Note: the PDK is modified. The flow below ran on IHP SG13G2 with a modified .lib file, in which the cells' delays, pin capacitances and power were randomly rescaled. The results are therefore not those of the original IHP SG13G2. The other PDK files (.lef, .gds, wire RC) are unchanged.

## src/rtl/regfile_arb_pkg.sv

```systemverilog
// Purpose: shared definitions for the register-file port arbiter slice.
//   - default register file geometry
//   - pointer-width helper used by the arbiter and its round-robin pickers
//   - widest grant vector type supported by the arbiter (NUM_REQ <= MAX_REQ)
// Ports: none (package).
// Build option: REGFILE_ARB_BYPASS_EN (used by regfile_port_arbiter).
package regfile_arb_pkg;

    localparam int DEFAULT_ADDR_W = 5;
    localparam int DEFAULT_DATA_W = 8;
    localparam int MAX_REQ        = 8;

    // One-hot grant vector at the maximum supported requester count.
    typedef logic [MAX_REQ-1:0] grant_t;

    // Width of a requester index; never below 1 so two requesters still get a bit.
    function automatic int ptrWidth(input int numReq);
        return (numReq <= 2) ? 1 : $clog2(numReq);
    endfunction

endpackage

```

## src/rtl/regfile_port_arbiter_rr_pick.sv

```systemverilog
// Purpose: combinational round-robin picker. Returns the first asserted
//   request found when searching upward from ptr, wrapping at N.
// Ports:
//   req   in  [N-1:0]   request vector
//   ptr   in  [PW-1:0]  highest-priority index (must be < N)
//   grant out [N-1:0]   one-hot grant (all zero when nothing requests)
//   idx   out [PW-1:0]  index of the granted request (0 when none)
//   found out           at least one request was granted
module rr_pick
    import regfile_arb_pkg::*;
#(
    parameter int N  = 4,
    parameter int PW = ptrWidth(N)
) (
    input  logic [N-1:0]  req,
    input  logic [PW-1:0] ptr,
    output logic [N-1:0]  grant,
    output logic [PW-1:0] idx,
    output logic          found
);

    always_comb begin
        logic [PW-1:0] cand;
        grant = '0;
        idx   = '0;
        found = 1'b0;
        cand  = '0;
        for (int k = 0; k < N; k++) begin
            cand = PW'((int'(ptr) + k) % N);
            if (!found && req[cand]) begin
                found       = 1'b1;
                grant[cand] = 1'b1;
                idx         = cand;
            end
        end
    end

endmodule

```

## src/rtl/regfile_port_arbiter.sv

```systemverilog
// Purpose: shares one register file (1 write port, 2 combinational read ports)
//   among NUM_REQ requesters. Each cycle grants at most one write and up to two
//   reads with independent round-robin pointers, and returns read data on a
//   registered one-cycle response pulse.
// Ports:
//   clk, rst             clock, synchronous active-high reset
//   req_valid/req_we     per-requester valid and write(1)/read(0) select
//   req_addr/req_wdata   packed per-requester address and write data
//   req_ready            per-requester grant
//   rsp_valid/rsp_rdata  per-requester read response (latency 1)
//   rf_we/rf_waddr/rf_wdata       register file write port
//   rf_raddr1/rf_raddr2           register file read addresses
//   rf_rdata1/rf_rdata2           register file read data (combinational)
// Build option: REGFILE_ARB_BYPASS_EN
//   undefined: a read hitting the address being written this cycle is held off
//              and granted later, so it observes the committed value.
//   defined:   such a read is granted and its response takes the write data.
//
// Handshake: a request transfers on a cycle where req_valid && req_ready at the
// rising edge. A requester keeps req_we/req_addr/req_wdata stable while it is
// valid and not ready. req_ready is combinational from the current requests and
// is forced low while rst is high.
module regfile_port_arbiter
    import regfile_arb_pkg::*;
#(
    parameter int NUM_REQ = 4,
    parameter int ADDR_W  = DEFAULT_ADDR_W,
    parameter int DATA_W  = DEFAULT_DATA_W
) (
    input  logic                      clk,
    input  logic                      rst,
    input  logic [NUM_REQ-1:0]        req_valid,
    input  logic [NUM_REQ-1:0]        req_we,
    input  logic [NUM_REQ*ADDR_W-1:0] req_addr,
    input  logic [NUM_REQ*DATA_W-1:0] req_wdata,
    output logic [NUM_REQ-1:0]        req_ready,
    output logic [NUM_REQ-1:0]        rsp_valid,
    output logic [NUM_REQ*DATA_W-1:0] rsp_rdata,
    output logic                      rf_we,
    output logic [ADDR_W-1:0]         rf_waddr,
    output logic [DATA_W-1:0]         rf_wdata,
    output logic [ADDR_W-1:0]         rf_raddr1,
    output logic [ADDR_W-1:0]         rf_raddr2,
    input  logic [DATA_W-1:0]         rf_rdata1,
    input  logic [DATA_W-1:0]         rf_rdata2
);

    localparam int PTR_W = ptrWidth(NUM_REQ);

    logic [PTR_W-1:0]   wrPtr, rdPtr;
    logic [NUM_REQ-1:0] wrCand, rdCand, rd2Cand, hazardBlock;
    logic [NUM_REQ-1:0] wrGrant, rd1Grant, rd2Grant;
    logic [PTR_W-1:0]   wrIdx, rd1Idx, rd2Idx;
    logic               wrFound, rd1Found, rd2Found;
    logic               wrGo, rd1Go, rd2Go;
    logic [ADDR_W-1:0]  wrAddr, rd1Addr, rd2Addr;
    logic [DATA_W-1:0]  wrData;
    logic [DATA_W-1:0]  rsp1Data, rsp2Data;

    function automatic logic [PTR_W-1:0] incPtr(input logic [PTR_W-1:0] p);
        return (int'(p) == NUM_REQ - 1) ? '0 : p + PTR_W'(1);
    endfunction

    // ---------------- write arbitration ----------------
    assign wrCand = req_valid & req_we;

    rr_pick #(.N(NUM_REQ)) wrPick (
        .req   (wrCand),
        .ptr   (wrPtr),
        .grant (wrGrant),
        .idx   (wrIdx),
        .found (wrFound)
    );

    assign wrGo = wrFound & ~rst;

    always_comb begin
        wrAddr = '0;
        wrData = '0;
        for (int i = 0; i < NUM_REQ; i++) begin
            if (wrGrant[i]) begin
                wrAddr = req_addr[i*ADDR_W +: ADDR_W];
                wrData = req_wdata[i*DATA_W +: DATA_W];
            end
        end
    end

    // ---------------- read/write hazard ----------------
`ifdef REGFILE_ARB_BYPASS_EN
    // Matching reads proceed; their response is patched with the write data.
    assign hazardBlock = '0;
`else
    // A read to the address being written this cycle waits for the commit.
    always_comb begin
        hazardBlock = '0;
        for (int i = 0; i < NUM_REQ; i++) begin
            hazardBlock[i] = wrGo && (req_addr[i*ADDR_W +: ADDR_W] == wrAddr);
        end
    end
`endif

    // ---------------- read arbitration ----------------
    assign rdCand = req_valid & ~req_we & ~hazardBlock;

    rr_pick #(.N(NUM_REQ)) rd1Pick (
        .req   (rdCand),
        .ptr   (rdPtr),
        .grant (rd1Grant),
        .idx   (rd1Idx),
        .found (rd1Found)
    );

    // Searching from rdPtr with R1 removed yields the next reader after R1,
    // since nothing between rdPtr and R1 was requesting.
    assign rd2Cand = rdCand & ~rd1Grant;

    rr_pick #(.N(NUM_REQ)) rd2Pick (
        .req   (rd2Cand),
        .ptr   (rdPtr),
        .grant (rd2Grant),
        .idx   (rd2Idx),
        .found (rd2Found)
    );

    assign rd1Go = rd1Found & ~rst;
    assign rd2Go = rd2Found & ~rst;

    always_comb begin
        rd1Addr = '0;
        rd2Addr = '0;
        for (int i = 0; i < NUM_REQ; i++) begin
            if (rd1Grant[i]) rd1Addr = req_addr[i*ADDR_W +: ADDR_W];
            if (rd2Grant[i]) rd2Addr = req_addr[i*ADDR_W +: ADDR_W];
        end
    end

    // ---------------- register file and grant outputs ----------------
    assign req_ready = {NUM_REQ{~rst}} & (wrGrant | rd1Grant | rd2Grant);
    assign rf_we     = wrGo;
    assign rf_waddr  = wrGo  ? wrAddr  : '0;
    assign rf_wdata  = wrGo  ? wrData  : '0;
    assign rf_raddr1 = rd1Go ? rd1Addr : '0;
    assign rf_raddr2 = rd2Go ? rd2Addr : '0;

`ifdef REGFILE_ARB_BYPASS_EN
    assign rsp1Data = (wrGo && (rd1Addr == wrAddr)) ? wrData : rf_rdata1;
    assign rsp2Data = (wrGo && (rd2Addr == wrAddr)) ? wrData : rf_rdata2;
`else
    assign rsp1Data = rf_rdata1;
    assign rsp2Data = rf_rdata2;
`endif

    // ---------------- pointers and responses ----------------
    always_ff @(posedge clk) begin
        if (rst) begin
            wrPtr     <= '0;
            rdPtr     <= '0;
            rsp_valid <= '0;
            rsp_rdata <= '0;
        end else begin
            if (wrGo) wrPtr <= incPtr(wrIdx);
            // The last reader granted is R2 when both ports were used.
            if (rd2Go)      rdPtr <= incPtr(rd2Idx);
            else if (rd1Go) rdPtr <= incPtr(rd1Idx);
            for (int i = 0; i < NUM_REQ; i++) begin
                rsp_valid[i] <= (rd1Go && rd1Grant[i]) || (rd2Go && rd2Grant[i]);
                if (rd1Go && rd1Grant[i])
                    rsp_rdata[i*DATA_W +: DATA_W] <= rsp1Data;
                else if (rd2Go && rd2Grant[i])
                    rsp_rdata[i*DATA_W +: DATA_W] <= rsp2Data;
            end
        end
    end

endmodule

```

## config.mk

```make
export PLATFORM = ihp-sg13g2
export DESIGN_NAME = regfile_port_arbiter
export DESIGN_NICKNAME = d
export VERILOG_FILES = /design/src/rtl/regfile_arb_pkg.sv /design/src/rtl/regfile_port_arbiter_rr_pick.sv /design/src/rtl/regfile_port_arbiter.sv
export SDC_FILE = /design/constraint.sdc
export NUM_CORES = 1
export LEC_CHECK = 0
export ABC_CLOCK_PERIOD_IN_PS = 5000
export BUFFER_PORTS_ARGS = -buffer_cell sg13g2_buf_2
export CAP_MARGIN = 5
export CORE_MARGIN = 25
export CORE_UTILIZATION = 30
export CTS_BUF_LIST = sg13g2_buf_4
export CTS_CLUSTER_SIZE = 7
export DETAILED_ROUTE_END_ITERATION = 8
export LIB_FILES = /design/modified/sg13g2_stdcell_typ_1p20V_25C.lib
export PLACE_DENSITY = 0.5
export SYNTH_ARGS = -nofsm -noshare
export SYNTH_HDL_FRONTEND = slang
export SYNTH_SLANG_ARGS = --single-unit
```

## constraint.sdc

```tcl
create_clock -name clk -period 5 [get_ports clk]
set_clock_uncertainty 0.15 [all_clocks]
set_input_delay 1 -clock clk [delete_from_list [all_inputs] [get_ports clk]]
set_output_delay 1 -clock clk [all_outputs]
set_load 0.05 [all_outputs]
```

## ihp-sg13g2_excerpts/config.mk

```make
# Excerpt of ihp-sg13g2/config.mk
# A value set with ?= is a default, which the design's own settings replace.
export DONT_USE_CELLS += \
sg13g2_lgcp_1 \
sg13g2_sighold \
sg13g2_slgcp_1 \
sg13g2_dfrbp_2
export IO_PLACER_V ?= Metal2
export IO_PLACER_H ?= Metal3
export MIN_ROUTING_LAYER    ?= Metal2
export MAX_ROUTING_LAYER    ?= Metal5
```

## ihp-sg13g2_excerpts/tech.lef

```lef
# Excerpt of ihp-sg13g2/lef/sg13g2_tech.lef
LAYER Metal1
  TYPE ROUTING ;
  DIRECTION HORIZONTAL ;
  PITCH 0.42 ;
  WIDTH 0.16 ;
END Metal1
LAYER Metal2
  TYPE ROUTING ;
  DIRECTION VERTICAL ;
  PITCH 0.48 ;
  WIDTH 0.20 ;
END Metal2
LAYER Metal3
  TYPE ROUTING ;
  DIRECTION HORIZONTAL ;
  PITCH 0.42 ;
  WIDTH 0.20 ;
END Metal3
LAYER Metal4
  TYPE ROUTING ;
  DIRECTION VERTICAL ;
  PITCH 0.48 ;
  WIDTH 0.20 ;
END Metal4
LAYER Metal5
  TYPE ROUTING ;
  DIRECTION HORIZONTAL ;
  PITCH 0.42 ;
  WIDTH 0.20 ;
END Metal5
# Excerpt of ihp-sg13g2/lef/sg13g2_stdcell.lef
SITE CoreSite
  CLASS CORE ;
  SIZE 0.48 BY 3.78 ;
END CoreSite
```

## ihp-sg13g2_excerpts/setRC.tcl

```tcl
# Excerpt of ihp-sg13g2/setRC.tcl
# Resistance in kohm and capacitance in pF, per um of wire. Final timing uses extracted values instead.
set_layer_rc -layer Metal2 -resistance 2.53519E-03 -capacitance 1.69121E-04
set_layer_rc -layer Metal3 -resistance 1.54329E-03 -capacitance 1.82832E-04
set_layer_rc -layer Metal4 -resistance 6.31424E-04 -capacitance 1.66454E-04
set_layer_rc -layer Metal5 -resistance 6.84051E-04 -capacitance 8.57431E-05
set_wire_rc -signal -resistance 2.07259E-03 -capacitance 1.73072E-04
set_wire_rc -clock -resistance 2.48603E-03 -capacitance 1.44812E-04
```

## ihp-sg13g2_excerpts/modified/cells.lib

```liberty
/* modified .lib: these are not the original PDK's values */
/* An excerpt, not the whole library; the values are the modified ones that the flow read. It holds,
   for a selection of cell families, the type with the most total area after synthesis (run 1). It
   also covers part of the worst setup path after layout (run 1). Delay tables are given for some
   arcs of that path, cut to the rows and columns near its slews and loads. Of an arc's conditions,
   only those that set its delay on the path are kept. The other tables are samples, cut to their
   first index points. Other cells, attributes and tables are omitted. */
/* /design/modified/sg13g2_stdcell_typ_1p20V_25C.lib (modified) */
library (sg13g2_stdcell_typ_1p20V_25C) {
  delay_model : table_lookup;
  capacitive_load_unit (1,pf);
  leakage_power_unit : "1pW";
  time_unit : "1ns";
  voltage_unit : "1V";
  input_threshold_pct_fall : 50;
  input_threshold_pct_rise : 50;
  nom_voltage : 1.2;
  output_threshold_pct_fall : 50;
  output_threshold_pct_rise : 50;
  slew_lower_threshold_pct_fall : 20;
  slew_lower_threshold_pct_rise : 20;
  slew_upper_threshold_pct_fall : 80;
  slew_upper_threshold_pct_rise : 80;
  power_lut_template (POWER_7x7ds1) {
    variable_1 : input_transition_time;
    variable_2 : total_output_net_capacitance;
  }
  lu_table_template (TIMING_DELAY_7x7ds1) {
    variable_1 : input_net_transition;
    variable_2 : total_output_net_capacitance;
  }
  power_lut_template (passive_POWER_7x1ds1) {
    variable_1 : input_transition_time;
  }
  cell (sg13g2_a221oi_1) {
    area : 14.5152;
    cell_leakage_power : 146.806;
    pin (Y) {
      direction : "output";
      function : "!((A1*A2)+(B1*B2)+C1)";
      timing () {
        related_pin : "A2";
        timing_sense : negative_unate;
        timing_type : combinational;
        when : "(A1 * !B1 * !B2 * !C1)";
        cell_fall (TIMING_DELAY_7x7ds1) {
          index_1 ("0.3294, 0.6408");
          index_2 ("0.001, 0.0234");
          values ( \
            "0.116727, 0.222973", \
            "0.157002, 0.293769" \
          );
        }
      }
      internal_power () {
        related_pin : "C1";
        rise_power (POWER_7x7ds1) {
          index_1 ("0.0186, 0.0966, 0.174");
          index_2 ("0.001, 0.0234");
          values ( \
            "0.00614639, 0.00666173", \
            "0.00591008, 0.00626759", \
            "0.00613207, 0.00627575" \
          );
        }
      }
    }
    pin (A1) {
      direction : "input";
      capacitance : 0.00364886;
      rise_capacitance : 0.00361774;
      fall_capacitance : 0.00367998;
    }
    pin (A2) {
      direction : "input";
      capacitance : 0.00369304;
      rise_capacitance : 0.00375243;
      fall_capacitance : 0.00363365;
    }
    pin (B1) {
      direction : "input";
      capacitance : 0.00359717;
      rise_capacitance : 0.00358694;
      fall_capacitance : 0.00360741;
    }
    pin (B2) {
      direction : "input";
      capacitance : 0.00371533;
      rise_capacitance : 0.00379486;
      fall_capacitance : 0.00363581;
    }
    pin (C1) {
      direction : "input";
      capacitance : 0.00351276;
      rise_capacitance : 0.00360805;
      fall_capacitance : 0.00341747;
    }
  }
  cell (sg13g2_a22oi_1) {
    area : 10.8486;
    pin (Y) {
      direction : "output";
      function : "!((A1*A2)+(B1*B2))";
      timing () {
        related_pin : "B1";
        timing_sense : negative_unate;
        timing_type : combinational;
        when : "(A1 * !A2)";
        cell_fall (TIMING_DELAY_7x7ds1) {
          index_1 ("0.0186, 0.0966");
          index_2 ("0.001, 0.0234, 0.039");
          values ( \
            "0.0310387, 0.104693, 0.155189", \
            "0.0514084, 0.134122, 0.185207" \
          );
        }
      }
    }
    pin (A1) {
      direction : "input";
      capacitance : 0.00381744;
      rise_capacitance : 0.0037891;
      fall_capacitance : 0.00384578;
    }
    pin (A2) {
      direction : "input";
      capacitance : 0.0038077;
      rise_capacitance : 0.00387088;
      fall_capacitance : 0.00374453;
    }
    pin (B1) {
      direction : "input";
      capacitance : 0.00373658;
      rise_capacitance : 0.00390531;
      fall_capacitance : 0.00356786;
    }
    pin (B2) {
      direction : "input";
      capacitance : 0.00370893;
      rise_capacitance : 0.00378691;
      fall_capacitance : 0.00363096;
    }
  }
  cell (sg13g2_and2_1) {
    area : 9.072;
    cell_leakage_power : 232.561;
    pin (X) {
      direction : "output";
      function : "(A*B)";
    }
    pin (A) {
      direction : "input";
      capacitance : 0.00216118;
      rise_capacitance : 0.00216271;
      fall_capacitance : 0.00215963;
    }
    pin (B) {
      direction : "input";
      capacitance : 0.0021557;
      rise_capacitance : 0.00220107;
      fall_capacitance : 0.00211033;
    }
  }
  cell (sg13g2_and4_1) {
    area : 14.5152;
    pin (X) {
      direction : "output";
      function : "(A*B*C*D)";
      timing () {
        related_pin : "B";
        timing_sense : positive_unate;
        timing_type : combinational;
        cell_rise (TIMING_DELAY_7x7ds1) {
          index_1 ("0.0186, 0.0966, 0.174");
          index_2 ("0.0234, 0.039");
          values ( \
            "0.170746, 0.207168", \
            "0.194841, 0.231646", \
            "0.215071, 0.252026" \
          );
        }
      }
    }
    pin (A) {
      direction : "input";
      capacitance : 0.0020143;
      rise_capacitance : 0.00200294;
      fall_capacitance : 0.00202567;
    }
    pin (B) {
      direction : "input";
      capacitance : 0.00212142;
      rise_capacitance : 0.00215072;
      fall_capacitance : 0.00209211;
    }
    pin (C) {
      direction : "input";
      capacitance : 0.00211751;
      rise_capacitance : 0.00215472;
      fall_capacitance : 0.0020803;
    }
    pin (D) {
      direction : "input";
      capacitance : 0.00212428;
      rise_capacitance : 0.00216951;
      fall_capacitance : 0.00207903;
    }
  }
  cell (sg13g2_buf_2) {
    area : 9.072;
    pin (X) {
      direction : "output";
      function : "A";
      timing () {
        related_pin : "A";
        timing_sense : positive_unate;
        timing_type : combinational;
        cell_rise (TIMING_DELAY_7x7ds1) {
          index_1 ("0.0186, 0.0966, 0.174");
          index_2 ("0.001, 0.0468, 0.078");
          values ( \
            "0.0437333, 0.0984376, 0.132574", \
            "0.0729366, 0.128484, 0.162583", \
            "0.0918317, 0.148535, 0.182686" \
          );
        }
      }
    }
    pin (A) {
      direction : "input";
      capacitance : 0.00261926;
      rise_capacitance : 0.002663;
      fall_capacitance : 0.00257552;
    }
  }
  cell (sg13g2_buf_8) {
    area : 23.5872;
    cell_leakage_power : 1094.45;
    pin (X) {
      direction : "output";
      function : "A";
    }
    pin (A) {
      direction : "input";
      capacitance : 0.00856578;
      rise_capacitance : 0.00870885;
      fall_capacitance : 0.00842272;
    }
  }
  cell (sg13g2_dfrbpq_1) {
    area : 48.9888;
    cell_leakage_power : 775.984;
    pin (Q) {
      direction : "output";
      function : "IQ";
      timing () {
        related_pin : "CLK";
        timing_sense : non_unate;
        timing_type : rising_edge;
        cell_rise (TIMING_DELAY_7x7ds1) {
          index_1 ("0.0186, 0.0966");
          index_2 ("0.001, 0.0234, 0.039");
          values ( \
            "0.12036, 0.170598, 0.203951", \
            "0.14929, 0.199971, 0.233413" \
          );
        }
      }
    }
    pin (CLK) {
      direction : "input";
      capacitance : 0.00318513;
      rise_capacitance : 0.00341475;
      fall_capacitance : 0.00291724;
      internal_power () {
        rise_power (passive_POWER_7x1ds1) {
          index_1 ("0.0186, 0.0966");
          values ( \
            "0.0102735, 0.00991427" \
          );
        }
      }
    }
    pin (D) {
      direction : "input";
      capacitance : 0.00163256;
      rise_capacitance : 0.00162096;
      fall_capacitance : 0.00164418;
    }
    pin (RESET_B) {
      direction : "input";
      capacitance : 0.00584966;
      rise_capacitance : 0.00586108;
      fall_capacitance : 0.00584014;
    }
    ff (IQ,IQN) {
      clear : "RESET_B'";
      clocked_on : "CLK";
      next_state : "D";
    }
  }
  cell (sg13g2_inv_1) {
    area : 5.4432;
    cell_leakage_power : 66.7834;
    pin (Y) {
      direction : "output";
      function : "!(A)";
      timing () {
        related_pin : "A";
        timing_sense : negative_unate;
        timing_type : combinational;
        cell_rise (TIMING_DELAY_7x7ds1) {
          index_1 ("0.0186, 0.0966, 0.174");
          index_2 ("0.001, 0.0234, 0.039");
          values ( \
            "0.0170687, 0.0704644, 0.106354", \
            "0.0330617, 0.105725, 0.143044", \
            "0.0410512, 0.133655, 0.175327" \
          );
        }
      }
    }
    pin (A) {
      direction : "input";
      capacitance : 0.0025807;
      rise_capacitance : 0.00262728;
      fall_capacitance : 0.00253414;
    }
  }
  cell (sg13g2_mux2_1) {
    area : 18.144;
    cell_leakage_power : 229.095;
    pin (X) {
      direction : "output";
      function : "(!S*A0)+(S*A1)";
      timing () {
        related_pin : "A0";
        timing_sense : positive_unate;
        timing_type : combinational;
        cell_rise (TIMING_DELAY_7x7ds1) {
          index_1 ("0.0186, 0.0966");
          index_2 ("0.001, 0.0234, 0.039");
          values ( \
            "0.0489904, 0.092782, 0.120308", \
            "0.0710123, 0.11501, 0.142596" \
          );
        }
      }
    }
    pin (A0) {
      direction : "input";
      capacitance : 0.0030308;
      rise_capacitance : 0.00307708;
      fall_capacitance : 0.00298451;
    }
    pin (A1) {
      direction : "input";
      capacitance : 0.00314422;
      rise_capacitance : 0.00319032;
      fall_capacitance : 0.00309813;
    }
    pin (S) {
      direction : "input";
      capacitance : 0.00550484;
      rise_capacitance : 0.00555528;
      fall_capacitance : 0.00545439;
    }
  }
  cell (sg13g2_nand2_1) {
    area : 7.2576;
    cell_leakage_power : 76.3709;
    pin (Y) {
      direction : "output";
      function : "!(A*B)";
    }
    pin (A) {
      direction : "input";
      capacitance : 0.0032611;
      rise_capacitance : 0.00330823;
      fall_capacitance : 0.00321397;
    }
    pin (B) {
      direction : "input";
      capacitance : 0.00336528;
      rise_capacitance : 0.00349851;
      fall_capacitance : 0.00323203;
    }
  }
  cell (sg13g2_nand4_1) {
    area : 10.8864;
    pin (Y) {
      direction : "output";
      function : "!(A*B*C*D)";
      timing () {
        related_pin : "D";
        timing_sense : negative_unate;
        timing_type : combinational;
        cell_fall (TIMING_DELAY_7x7ds1) {
          index_1 ("0.0186, 0.0966, 0.174");
          index_2 ("0.001, 0.0234, 0.039");
          values ( \
            "0.0622172, 0.195667, 0.287579", \
            "0.0815955, 0.217489, 0.309671", \
            "0.094875, 0.235077, 0.327663" \
          );
        }
      }
    }
    pin (A) {
      direction : "input";
      capacitance : 0.00324426;
      rise_capacitance : 0.00327979;
      fall_capacitance : 0.00320873;
    }
    pin (B) {
      direction : "input";
      capacitance : 0.00340168;
      rise_capacitance : 0.00351089;
      fall_capacitance : 0.00329247;
    }
    pin (C) {
      direction : "input";
      capacitance : 0.00342285;
      rise_capacitance : 0.00354641;
      fall_capacitance : 0.00329928;
    }
    pin (D) {
      direction : "input";
      capacitance : 0.00338925;
      rise_capacitance : 0.00352704;
      fall_capacitance : 0.00325148;
    }
  }
  cell (sg13g2_nor2_1) {
    area : 7.2576;
    cell_leakage_power : 131.848;
    pin (Y) {
      direction : "output";
      function : "!(A+B)";
      timing () {
        related_pin : "A";
        timing_sense : negative_unate;
        timing_type : combinational;
        cell_rise (TIMING_DELAY_7x7ds1) {
          index_1 ("0.0186, 0.0966, 0.174");
          index_2 ("0.001, 0.0234, 0.039");
          values ( \
            "0.0264272, 0.108938, 0.165498", \
            "0.0413347, 0.128545, 0.185296", \
            "0.0494348, 0.145653, 0.203128" \
          );
        }
      }
    }
    pin (A) {
      direction : "input";
      capacitance : 0.00370963;
      rise_capacitance : 0.00367486;
      fall_capacitance : 0.0037444;
    }
    pin (B) {
      direction : "input";
      capacitance : 0.00356125;
      rise_capacitance : 0.00365118;
      fall_capacitance : 0.00347131;
    }
  }
  cell (sg13g2_o21ai_1) {
    area : 9.072;
    cell_leakage_power : 187.427;
    pin (Y) {
      direction : "output";
      function : "!((A1+A2)*B1)";
      timing () {
        related_pin : "A1";
        timing_sense : negative_unate;
        timing_type : combinational;
        cell_rise (TIMING_DELAY_7x7ds1) {
          index_1 ("0.0966, 0.174");
          index_2 ("0.0234, 0.039");
          values ( \
            "0.268834, 0.381856", \
            "0.297953, 0.411389" \
          );
        }
      }
      internal_power () {
        related_pin : "B1";
        rise_power (POWER_7x7ds1) {
          index_1 ("0.0186, 0.0966");
          index_2 ("0.001, 0.0234, 0.039");
          values ( \
            "0.00260647, 0.00339688, 0.00338515", \
            "0.00237043, 0.00303362, 0.0030936" \
          );
        }
      }
    }
    pin (A1) {
      direction : "input";
      capacitance : 0.00293325;
      rise_capacitance : 0.00301384;
      fall_capacitance : 0.00285266;
    }
    pin (A2) {
      direction : "input";
      capacitance : 0.00290632;
      rise_capacitance : 0.00306896;
      fall_capacitance : 0.00274368;
    }
    pin (B1) {
      direction : "input";
      capacitance : 0.00279238;
      rise_capacitance : 0.00287067;
      fall_capacitance : 0.00271409;
    }
  }
  cell (sg13g2_or4_1) {
    area : 14.5152;
    cell_leakage_power : 174.994;
    pin (X) {
      direction : "output";
      function : "(A+B+C+D)";
      timing () {
        related_pin : "A";
        timing_sense : positive_unate;
        timing_type : combinational;
        cell_rise (TIMING_DELAY_7x7ds1) {
          index_1 ("0.0186, 0.0966");
          index_2 ("0.001, 0.0234");
          values ( \
            "0.068901, 0.139935", \
            "0.112843, 0.18372" \
          );
        }
      }
    }
    pin (A) {
      direction : "input";
      capacitance : 0.00253609;
      rise_capacitance : 0.002549;
      fall_capacitance : 0.00252319;
    }
    pin (B) {
      direction : "input";
      capacitance : 0.00244721;
      rise_capacitance : 0.00248161;
      fall_capacitance : 0.00241282;
    }
    pin (C) {
      direction : "input";
      capacitance : 0.0024151;
      rise_capacitance : 0.00246506;
      fall_capacitance : 0.00236515;
    }
    pin (D) {
      direction : "input";
      capacitance : 0.00233464;
      rise_capacitance : 0.00243684;
      fall_capacitance : 0.00223245;
    }
  }
  cell (sg13g2_tiehi) {
    area : 7.2576;
    cell_leakage_power : 83.0345;
    pin (L_HI) {
      direction : "output";
      function : "1";
    }
  }
  cell (sg13g2_xnor2_1) {
    area : 14.5152;
    cell_leakage_power : 171.395;
    pin (Y) {
      direction : "output";
      function : "!(A^B)";
      timing () {
        related_pin : "B";
        timing_sense : non_unate;
        timing_type : combinational;
        cell_rise (TIMING_DELAY_7x7ds1) {
          index_1 ("0.0966, 0.174, 0.3294");
          index_2 ("0.001, 0.0234, 0.039");
          values ( \
            "0.0784567, 0.224872, 0.318797", \
            "0.0969146, 0.260517, 0.35545", \
            "0.121896, 0.322918, 0.426614" \
          );
        }
      }
    }
    pin (A) {
      direction : "input";
      capacitance : 0.00590288;
      rise_capacitance : 0.00593773;
      fall_capacitance : 0.00586803;
    }
    pin (B) {
      direction : "input";
      capacitance : 0.00534273;
      rise_capacitance : 0.00536509;
      fall_capacitance : 0.00532036;
    }
  }
}
```

Results with the modified .lib:
# After elaboration in Yosys (flattened, before gate mapping)

Cells that the tools add are included.

$add $sub $neg: 9
Multiply operators: 0
Div/mod/pow operators: 0
Magnitude comparators: 16
Eq/ne operators: 7
Shift-type cells: 0
Muxes and demuxes: 109
Bitwise gates (word level): 23
Reductions and logical operators: 47

Operator list:

| operator            | count |
|---|---|
| $mux 8              | 13 |
| $mux 5              | 15 |
| $mux 4              | 12 |
| $or 4x4->4          | 11 |
| $mux 2              | 17 |
| $mux 1              | 32 |
| $logic_and 1x1->1   | 29 |
| $bmux 1 s2          | 12 |
| $lt 2x3->1 const B  | 8 |
| $and 4x4->4         | 5 |
| $eq 5x5->1          | 4 |
| $demux 1 s2         | 8 |
| $ge 2x1->1 const B  | 8 |
| $not 4->4           | 3 |
| $add 2x1->2 const B | 5 |
| $reduce_bool 2->1   | 5 |
| $logic_not 1->1     | 9 |
| $add 2x2->2 const B | 4 |
| $eq 2x1->1 const B  | 3 |
| $logic_or 1x1->1    | 4 |
| $and 1x1->1         | 3 |
| $not 1->1           | 1 |

Register bits after elaboration: 40
Bits in latches: 0
RAM bits: 0
ROM bits: 0
Input bits: 78
Output and inout port bits: 64
Logic and storage cells: 218
Memories kept: 0

# Logic depth before layout (Yosys ltp)

Gate-level depths: netlist (run 1).

Depth after elaboration: 52
Depth in mapped cells: 19
Gate-level depth less buffers: 12

# Hierarchy

From an unflattened synthesis (run 1), not the netlist that was laid out.

Cell total of the unflattened synthesis: 572
Area total of the unflattened synthesis: 7230.2 µm²

By module, submodules not included:

| module                 | times used | cells each | area each (µm²) | seq. area each (µm²) |
|---|---|---|---|---|
| regfile_port_arbiter   | 1          | 471        | 6216.0          | 1959.6 |
| rr_pick at rd1Pick ... | 2          | 35         | 344.7           | 0.0 |
| rr_pick at wrPick      | 1          | 31         | 324.8           | 0.0 |

# Worst setup path after synthesis (run 1)

OpenSTA, ideal clock, no wires.

Path type: in2out
Start: input req_valid[0]
End: output rf_raddr2[0]
Arrival: 2777 ps
Data required time: 3850 ps
Setup slack: 1073 ps
Cell stages on the path: 17
Path buffers: 5
Cells stage by stage: buf_8 > a22oi_1 > o21ai_1 > buf_4 > a21o_1 > nand4_1 > xnor2_1 > and4_1 > buf_4 > a21o_1 > buf_2 > mux2_1 > a22oi_1 > a21oi_2 > buf_8 > a22oi_1 > a21oi_1

Word-level cells in the longest chain between the ends: 52
Elaborated cells between the ends (all ways): 99
Those cells by class: 4 x eq/ne; 56 x mux; 17 x bitwise; 22 x reduce/logical

Ends and longest elaborated chain:

| element                      | RTL line                           | text |
|---|---|---|
| start, declared              | regfile_port_arbiter.sv:32         | `input logic [NUM_REQ-1:0] req_valid,` |
| $and 4x4->4                  | regfile_port_arbiter.sv:65         | `assign wrCand = req_valid & req_we;` |
| $bmux 1 s2                   | regfile_port_arbiter_rr_pick.sv:30 | `if (!found && req[cand]) begin` |
| $mux 1 (implied by the code) | regfile_port_arbiter_rr_pick.sv:30 |  |
| $mux 1                       | regfile_port_arbiter_rr_pick.sv:30 |  |
| $logic_not 1->1              | regfile_port_arbiter_rr_pick.sv:30 |  |
| $logic_and 1x1->1            | regfile_port_arbiter_rr_pick.sv:30 |  |
| $mux 1                       | regfile_port_arbiter_rr_pick.sv:30 |  |
| $logic_not 1->1              | regfile_port_arbiter_rr_pick.sv:30 |  |
| [... 33 more ...]            | -                                  |  |
| $logic_not 1->1              | regfile_port_arbiter_rr_pick.sv:30 |  |
| $logic_and 1x1->1            | regfile_port_arbiter_rr_pick.sv:30 |  |
| $mux 1                       | regfile_port_arbiter_rr_pick.sv:30 |  |
| $logic_not 1->1              | regfile_port_arbiter_rr_pick.sv:30 |  |
| $logic_and 1x1->1            | regfile_port_arbiter_rr_pick.sv:30 |  |
| $mux 4                       | regfile_port_arbiter_rr_pick.sv:30 |  |
| $mux 5 (4 in a row)          | regfile_port_arbiter.sv:133        | `if (rd2Grant[i]) rd2Addr = req_addr[i*ADDR_W +: ADDR_W];` |
| $mux 5 (*)                   | regfile_port_arbiter.sv:143        | `assign rf_raddr2 = rd2Go ? rd2Addr : '0;` |
| end, declared                | regfile_port_arbiter.sv:43         | `output logic [ADDR_W-1:0] rf_raddr2,` |

Mark *: on every way between the ends. The rest lies on a longest branch, timed or not. The select of a mux whose other input is x is not followed.

# Final worst setup path (run 1)

Start: input req_valid[0]
End: output rf_raddr1[1]

Word-level cells in the longest chain between the ends: 38
Elaborated cells between the ends (all ways): 73
Those cells by class: 4 x eq/ne; 41 x mux; 12 x bitwise; 16 x reduce/logical

Ends and longest elaborated chain:

| element                      | RTL line                           | text |
|---|---|---|
| $and 4x4->4                  | regfile_port_arbiter.sv:65         |  |
| $bmux 1 s2                   | regfile_port_arbiter_rr_pick.sv:30 |  |
| $mux 1 (implied by the code) | regfile_port_arbiter_rr_pick.sv:30 |  |
| $mux 1                       | regfile_port_arbiter_rr_pick.sv:30 |  |
| $logic_not 1->1              | regfile_port_arbiter_rr_pick.sv:30 |  |
| $logic_and 1x1->1            | regfile_port_arbiter_rr_pick.sv:30 |  |
| $mux 1                       | regfile_port_arbiter_rr_pick.sv:30 |  |
| $logic_not 1->1              | regfile_port_arbiter_rr_pick.sv:30 |  |
| [... 19 more ...]            | -                                  |  |
| $logic_not 1->1              | regfile_port_arbiter_rr_pick.sv:30 |  |
| $logic_and 1x1->1            | regfile_port_arbiter_rr_pick.sv:30 |  |
| $mux 1                       | regfile_port_arbiter_rr_pick.sv:30 |  |
| $logic_not 1->1              | regfile_port_arbiter_rr_pick.sv:30 |  |
| $logic_and 1x1->1            | regfile_port_arbiter_rr_pick.sv:30 |  |
| $mux 4                       | regfile_port_arbiter_rr_pick.sv:30 |  |
| $mux 5 (4 in a row)          | regfile_port_arbiter.sv:132        | `if (rd1Grant[i]) rd1Addr = req_addr[i*ADDR_W +: ADDR_W];` |
| $mux 5 (*)                   | regfile_port_arbiter.sv:142        | `assign rf_raddr1 = rd1Go ? rd1Addr : '0;` |
| end, declared                | regfile_port_arbiter.sv:42         | `output logic [ADDR_W-1:0] rf_raddr1,` |

Marked as above.

# Cells and area after synthesis (run 1), for the excerpt's cell types

Cells by type:

| library cell     | count | area (µm²) |
|---|---|---|
| dfrbpq_1         | 40    | 1959.6 |
| a221oi_1         | 37    | 537.1 |
| a22oi_1          | 37    | 401.4 |
| o21ai_1          | 44    | 399.2 |
| inv_1            | 64    | 348.4 |
| mux2_1           | 19    | 344.7 |
| nand2_1          | 37    | 268.5 |
| nor2_1           | 37    | 268.5 |
| buf_8            | 10    | 235.9 |
| nand4_1          | 18    | 196.0 |
| and2_1           | 21    | 190.5 |
| buf_2            | 16    | 145.2 |
| xnor2_1          | 8     | 116.1 |
| or4_1            | 6     | 87.1 |
| and4_1           | 2     | 29.0 |
| tiehi            | 1     | 7.3 |
| other types (19) | 201   | 2059.3 |
| all cells        | 598   | 7593.7 |

# Slew, load and delay along the final worst setup path (run 1)

Extracted parasitics: loads include the wires, and delays are computed at the effective capacitance, not at the whole load.

Path type: in2out
Arrival at the input port: 1.0000 ns

Arcs:

| library cell | timing arc | transitions  | wire delay to the input (ns) | input slew (ns) | fanout | output load (pF) | arc delay (ns) | output arrival (ns) |
|---|---|---|---|---|---|---|---|---|
| buf_2        | A -> X     | rise -> rise | 0.0000                       | 0.0001          | 7      | 0.0346           | 0.0765         | 1.0766 |
| a22oi_1      | B1 -> Y    | rise -> fall | 0.0005                       | 0.0618          | 5      | 0.0265           | 0.1308         | 1.2078 |
| o21ai_1      | A1 -> Y    | fall -> rise | 0.0004                       | 0.1345          | 6      | 0.0369           | 0.3804         | 1.5886 |
| a21o_1       | A2 -> X    | rise -> rise | 0.0008                       | 0.4039          | 3      | 0.0128           | 0.1826         | 1.7719 |
| nand4_1      | D -> Y     | rise -> fall | 0.0001                       | 0.0557          | 3      | 0.0180           | 0.1733         | 1.9453 |
| xnor2_1      | B -> Y     | fall -> rise | 0.0002                       | 0.1735          | 1      | 0.0035           | 0.1154         | 2.0608 |
| and4_1       | B -> X     | rise -> rise | 0.0000                       | 0.0873          | 6      | 0.0318           | 0.2114         | 2.2722 |
| a21o_1       | A1 -> X    | rise -> rise | 0.0008                       | 0.1180          | 6      | 0.0321           | 0.1730         | 2.4460 |
| nand2_1      | B -> Y     | rise -> fall | 0.0002                       | 0.1095          | 1      | 0.0047           | 0.0599         | 2.5060 |
| a221oi_1     | A2 -> Y    | fall -> rise | 0.0000                       | 0.0409          | 7      | 0.0413           | 0.3822         | 2.8883 |
| a221oi_1     | A2 -> Y    | rise -> fall | 0.0005                       | 0.4430          | 1      | 0.0047           | 0.1510         | 3.0398 |
| a21oi_1      | A2 -> Y    | fall -> rise | 0.0000                       | 0.1026          | 1      | 0.0150           | 0.1341         | 3.1739 |
| buf_2        | A -> X     | rise -> rise | 0.0004                       | 0.1214          | 1      | 0.0543           | 0.1424         | 3.3167 |

Arrival: 3.3179 ns
Data required time: 3.8500 ns
Setup slack: 0.5321 ns

Results with the modified .lib:
==> impl_metrics.py, run 1 <==
metrics = {
    "clock_network": {
        "cts_resized": 0,
        "ctsRootBufferMaster": "buf_4",
        "cts_max_level": 3,
        "clk_path_buf_depth": 2,
        "tritoncts": "built",
        "cts_made_buffers": 9,
        "path_clk_slew_ns": 0.04,
        "insertion_delay_ns": 0.17,
        "hold_buffers": 0,
        "cts_post_setup_buffers_inserted": 0,
        "cts_sinks": 40,
    },
    "synth": {
        "synth_area_mm2": 0.00760,
        "synth_seq_cells": 40,
        "synthCells": 598,
        "ys.warnings.count": 1,
        "synth.distinct_cells": 35,
        "seq_area_frac_synth_pct": 25.8,
        "synth_area_per_cell_um2": 12.7,
    },
    "cells_and_area": {
        "layout-drive-gt1-share_pct": 21.8,
        "utilization_pct": 36.0,
        "area_delta_synth_final_pct": 16.5,
        "final_cell_mix": "buf_2 (141), inv_1 (64), a21oi_1 (51)",
        "antennaDiodeCount": 0,
        "fill_cells": 1699,
        "mostFrequentLayoutCell": "buf_2",
        "nets": 843,
    },
    "floorplan": {
        "ios": 142,
        "taps": 0,
        "dieArea_mm2": 0.0437,
        "coreArea_mm2": 0.0245,
        "start_util_pct": 30.9,
        "die_h_um": 209,
        "die_width_um": 209,
        "rows": 41,
    },
    "timing": {
        "slew_violations": 0,
        "rsz0062_at_grt": "false",
        "whs_ns": 0.0870,
        "fin_tns_setup_ns": 0,
        "period_needed_ns": 4.47,
        "worstMarginPinSlew_ns": 0.443,
        "relSlewSlack_pct": 82.3,
        "max_clock_freq_ghz": 0.224,
        "finalSetupViolCount": 0,
        "final-hold-violation-count": 0,
        "drv_fanout": 0,
        "timing.final.crit_share_pct": 89.4,
    },
    "pwr": {
        "power_switching_uw": 311,
        "clkPwrFrac_pct": 16.8,
        "combPwrFrac_pct": 36.9,
        "intPower_uw": 640,
        "p_leak_uw": 1.42,
        "ir_drop_mv": 1.36,
        "power_frac_seq_pct": 46.3,
        "swShare_pct": 32.6,
        "power_density_mw_per_mm2": 108,
    },
    "grt": {
        "track_usage_pct": 7.45,
        "grt_overflow": 0,
        "grt_pass1_vias": 5029,
        "grt_start_max_net_pins": 9,
        "antenna_found_initial": 0,
        "grt_pass1_wl_um": 37400,
    },
    "placement": {
        "gp_congestion": 0.611,
        "portBuffers": 141,
        "place_hpwl_um": 20900,
    },
    "run": {
        "drv_cap": 0,
    },
    "critical_path": {
        "r2r_slack_ns": 2.24,
        "start_kind": "primary input",
        "worstPathArrival_ns": 3.32,
        "crit_fanout": 7,
        "endpoint_kind": "output pin",
        "crit_type": "in2out",
        "required_ns": 3.85,
    },
    "detailed_routing": {
        "drc": 0,
        "drt_iter0_drc": 491,
        "metal2_length_um": 11800,
        "wl_metal4_um": 1080,
        "drt_wl_total_um": 24900,
        "vias": 4996,
        "first_pass_iters": 5,
        "ant_nets": 0,
        "wire_per_inst_um": 32.6,
        "vias_per_cell": 6.55,
        "metal3_length_um": 11900,
    },
    "outcome": {
        "status": "complete, no violations",
    },
    "hold_path": {
        "min_path_type": "reg2reg",
    },
}
[power by group through the flow]
stage                     sequential [µW]  clock [µW]  combinational [µW]
after floorplan                       473           0                 229
after global placement                446           0                 348
after detailed placement              446           0                 348
after CTS                             442         163                 349
after global routing                  443         176                 379
final                                 441         160                 351
[through the flow]
step	instance area [µm²]	cells	power (µW)	worst slack, ns
global route	8850	763	998	0.312
detailed placement	8720	754	794	0.593
global placement	8720	754	794	0.598
finish	8850	763	952	0.532
floorplan	7880	637	702	1.07
CTS	8850	763	954	0.588
[worst max-delay path: stages]
cell	delay, ns
buf_2	0.08
a22oi_1	0.13
o21ai_1	0.38
a21o_1	0.18
nand4_1	0.17
xnor2_1	0.12
and4_1	0.21
a21o_1	0.17
nand2_1	0.06
a221oi_1	0.38
a221oi_1	0.15
a21oi_1	0.13
buf_2	0.14
[cell families after synthesis]
family	count (synthesis)	synth area share [%]
muxes	19	4.54
xor gates and xnor gates	9	1.72
buffers and inverters	125	13.9
DFF	40	25.8
other	1	0.0956
AOI/OAI and AO/OA	195	28.2
and+or+nand+nor	209	25.7
[routing by layer]
layer	GRT usage [%]	part of all wire (%)	up-vias
Metal1	-	-	2449
Metal2	17.7	47	2329
Metal3	12.6	48	210
Metal4	0.0688	4.3	8
Metal5	0	0.33	-
[final timing paths]
| check | from | end | cells after the start |
|---|---|---|---|
| max | req_valid[0] | rf_raddr1[1] | 13 |
| max reg2reg | wrPtr[1]$_SDFFE_PP0P_ | rsp_rdata[10]$_SDFFE_PP0P_ | 13 |
| min reg2reg | rsp_rdata[0]$_SDFFE_PP0P_ | rsp_rdata[0]$_SDFFE_PP0P_ | 2 |
| min | rsp_rdata[0]$_SDFFE_PP0P_ | rsp_rdata[0]$_SDFFE_PP0P_ | 2 |
[registers in the layout (all words and copies together) (netlist names)]
signal     cells
rdPtr          2
rsp_rdata     32
rsp_valid      4
wrPtr          2
[synthesized netlist by cell type]
| library cell | n | area share (%) |
|---|---|---|
| nor4_1 | 1 | 0.14 |
| nand3b_1 | 1 | 0.17 |
| nand2b_1 | 16 | 1.9 |
| or4_1 | 6 | 1.1 |
| nand2_2 | 3 | 0.43 |
| xnor2_1 | 8 | 1.5 |
| nor2_1 | 37 | 3.5 |
| and3_1 | 11 | 1.8 |
| buf_8 | 10 | 3.1 |
| nand2_1 | 37 | 3.5 |
| xor2_1 | 1 | 0.19 |
| buf_4 | 10 | 1.9 |
| tiehi | 1 | 0.096 |
| and2_1 | 21 | 2.5 |
| dfrbpq_1 | 40 | 26 |
| or2_1 | 8 | 0.96 |
| a21oi_1 | 51 | 6.1 |
| buf_2 | 16 | 1.9 |
| buf_1 | 25 | 2.4 |
| inv_1 | 64 | 4.6 |
| or3_1 | 4 | 0.67 |
| o21ai_1 | 44 | 5.3 |
| and4_1 | 2 | 0.38 |
| a21oi_2 | 6 | 1.1 |
| a21o_1 | 20 | 3.3 |
| nor3_1 | 15 | 1.8 |
| nor2_2 | 2 | 0.29 |
| a22oi_1 | 37 | 5.3 |
| nor4_2 | 2 | 0.57 |
| mux2_1 | 19 | 4.5 |
| nand3_1 | 17 | 2.0 |
| nor3_2 | 3 | 0.65 |
| nor2b_1 | 5 | 0.60 |
| nand4_1 | 18 | 2.6 |
| a221oi_1 | 37 | 7.1 |
[area by class of cell]
type	instances	area (µm²)	area share, %
clock buffers	9	131	1.48
flip-flops and latches	40	1960	22.1
inverters	64	348	3.94
repair buffers	178	1550	17.5
multi-input cells	432	4570	51.7
tie cells	40	290	3.28
Power figures use the tool's default switching activity.
==> inputs of run 2 (changes only) <==
SYNTH_HIERARCHICAL = 1   (was unset)
Results with the modified .lib:
==> impl_metrics.py, run 2 <==
metrics = {
    "outcome": {
        "status": "complete, no violations",
    },
    "critical_path": {
        "cpMaxStageDelayCell": "nor3_1",
        "worstPathArrival_ns": 3.57,
        "crit_type": "in2out",
        "required_ns": 3.85,
        "slowest_delay_ns": 0.20,
        "rr_startpoint": "wrPtr[0]$_SDFFE_PP0P_",
        "crit_start": "req_valid[0]",
        "cpMostUsedCell": "a21oi_1",
        "endpoint_kind": "output pin",
        "start_kind": "primary input",
        "crit_fanout": 7,
    },
    "detailed_routing": {
        "metal3_length_um": 9750,
        "first_pass_iters": 4,
        "wire_per_inst_um": 28.9,
        "drt_wl_total_um": 22500,
        "vias_per_cell": 5.96,
        "highest_layer": "Metal4",
        "metal2_length_um": 12200,
        "wl_metal4_um": 502,
        "drc": 0,
        "ant_nets": 0,
        "vias": 4624,
        "drt_iter0_drc": 263,
    },
    "cells_and_area": {
        "stdcell_area_mm2": 0.00885,
        "final_cell_mix": "buf_2 (145), nor2_1 (111), nor3_1 (59)",
        "nets": 856,
        "area_delta_synth_final_pct": 22.5,
        "top_regs": "rsp_rdata x32, rsp_valid x4",
        "regMostFlops": "rsp_rdata",
        "antennaDiodeCount": 0,
        "largest_reg_flops": 32,
        "layout-drive-gt1-share_pct": 21.4,
        "utilization_pct": 37.9,
        "mostFrequentLayoutCell": "buf_2",
    },
    "synth": {
        "synthFlopType": "dfrbpq_1",
        "synthTopCellsByArea": "dfrbpq_1 (27%), nor2_1 (11%), mux2_1 (8.3%)",
        "synth_area_leader_cell": "dfrbpq_1",
        "ys.warnings.count": 6,
        "synth_area_mm2": 0.00723,
        "synthCells": 572,
        "yosys-top-cells-count": "nor2_1 (111), nor3_1 (59), a21oi_1 (56)",
        "synth.distinct_cells": 32,
        "yosysMostFrequentCell": "nor2_1",
        "synth_area_per_cell_um2": 12.6,
        "synth_seq_cells": 40,
        "yosys.area.top_type_share_pct": 27.1,
        "seq_area_frac_synth_pct": 27.1,
    },
    "timing": {
        "fin_tns_setup_ns": 0,
        "timing.final.crit_share_pct": 94.5,
        "period_needed_ns": 4.72,
        "slew_violations": 0,
        "drv_fanout": 0,
        "finalSetupViolCount": 0,
        "max_clock_freq_ghz": 0.212,
        "final-hold-violation-count": 0,
        "worstMarginPinSlew_ns": 0.254,
        "rsz0062_at_grt": "false",
        "relSlewSlack_pct": 89.9,
    },
    "clock_network": {
        "ctsRootBufferMaster": "buf_4",
        "cts_sinks": 40,
        "insertion_delay_ns": 0.17,
        "cts_max_level": 3,
        "tritoncts": "built",
        "clk_path_buf_depth": 2,
        "path_clk_slew_ns": 0.03,
        "cts_made_buffers": 9,
    },
    "floorplan": {
        "die_width_um": 205,
        "start_util_pct": 30.9,
        "coreArea_mm2": 0.0234,
        "ios": 142,
        "dieArea_mm2": 0.0421,
        "die_h_um": 205,
        "rows": 40,
        "taps": 0,
    },
    "run": {
        "drv_cap": 0,
    },
    "hold_path": {
        "min_from": "rsp_rdata[14]$_SDFFE_PP0P_",
        "min_path_type": "reg2reg",
    },
    "placement": {
        "place_hpwl_um": 18700,
        "gp_congestion": 0.563,
        "portBuffers": 141,
        "dpl-instance-area_mm2": 0.00866,
    },
    "pwr": {
        "power_density_mw_per_mm2": 119,
        "p_leak_uw": 1.32,
        "ir_drop_mv": 0.991,
    },
    "grt": {
        "grt_start_max_net_pins": 9,
        "grt_overflow": 0,
        "grt_pass1_wl_um": 33400,
        "grt_pass1_vias": 4697,
        "antenna_found_initial": 0,
        "track_usage_pct": 6.93,
    },
}
==> run 2: cell count changes after synthesis, sizes merged, moves of 14 or more <==
cell,previous run,this run
a22oi,37,5
nor2,39,111
buf,61,47
mux2,19,33
nand4,18,1
o21ai,44,24
nor3,18,59
nor2b,5,22
inv,64,20
nand3,17,3
==> run 2: final timing paths <==
kind	endpoint	slack, ns	cells after the start
min reg2reg	rsp_rdata[14]$_SDFFE_PP0P_	0.13	3
max	rf_raddr2[4]	0.28	27
max reg2reg	rsp_rdata[23]$_SDFFE_PP0P_	1.86	25
min	rsp_rdata[14]$_SDFFE_PP0P_	0.13	3
==> run 2: final cells by class <==
class / instances / area [µm²]
Fill cell: 1600 / 14500
Inverter: 20 / 111
Clock buffer: 9 / 131
Multi-Input combinational cell: 464 / 4630
Sequential cell: 40 / 1960
Timing Repair Buffer: 203 / 1740
Tie cell: 40 / 290
==> run 2: per-layer routing <==
metal   vias to the layer above  GRT usage [%]
Metal4                        0         0.0733
Metal1                     2364              -
Metal2                     2161           17.7
Metal5                        -              0
Metal3                       99           10.7
==> run 2: stage by stage <==
step,power [µW],setup WS (ns),instances,hold WS [ns]
after global placement,899,0.110,762,0.125
final,1060,0.275,776,0.133
after CTS,1050,0.0612,771,0.136
after detailed placement,900,0.0746,762,0.126
after global routing,1110,0.0244,776,0.152
after floorplan,793,0.365,611,0.144
==> run 2: kinds of logic (layout without fill, tap and decap cells) <==
| group | after synthesis | count (layout) | share of synthesized area (%) |
|---|---|---|---|
| compound gates | 122 | 122 | 18.0 |
| xor+xnor | 19 | 19 | 3.81 |
| buf+inv | 67 | 232 | 9.16 |
| flops | 40 | 40 | 27.1 |
| mux | 33 | 33 | 8.28 |
| other cells | 1 | 40 | 0.100 |
| simple gates | 290 | 290 | 33.6 |
==> run 2: critical path: cells and delay by family <==
kind	cells	cell delay [ns]
AOI/OAI and AO/OA	12	1.14
xor gates and xnor gates	1	0.13
buffers and inverters	5	0.50
and+or+nand+nor	9	0.79
==> run 2: what timing repair did <==
| item | CTS | global route |
|---|---|---|
| gates resized for setup | 0 | 6 |
| setup buffers | 0 | 5 |
| endpoints found under the setup margin | 0 | 6 |
| hold buffers | 0 | 0 |
==> run 2: power by group <==
group          switching, µW  internal (µW)
clock                   77.6           75.6
sequential              11.5            440
combinational            274            176
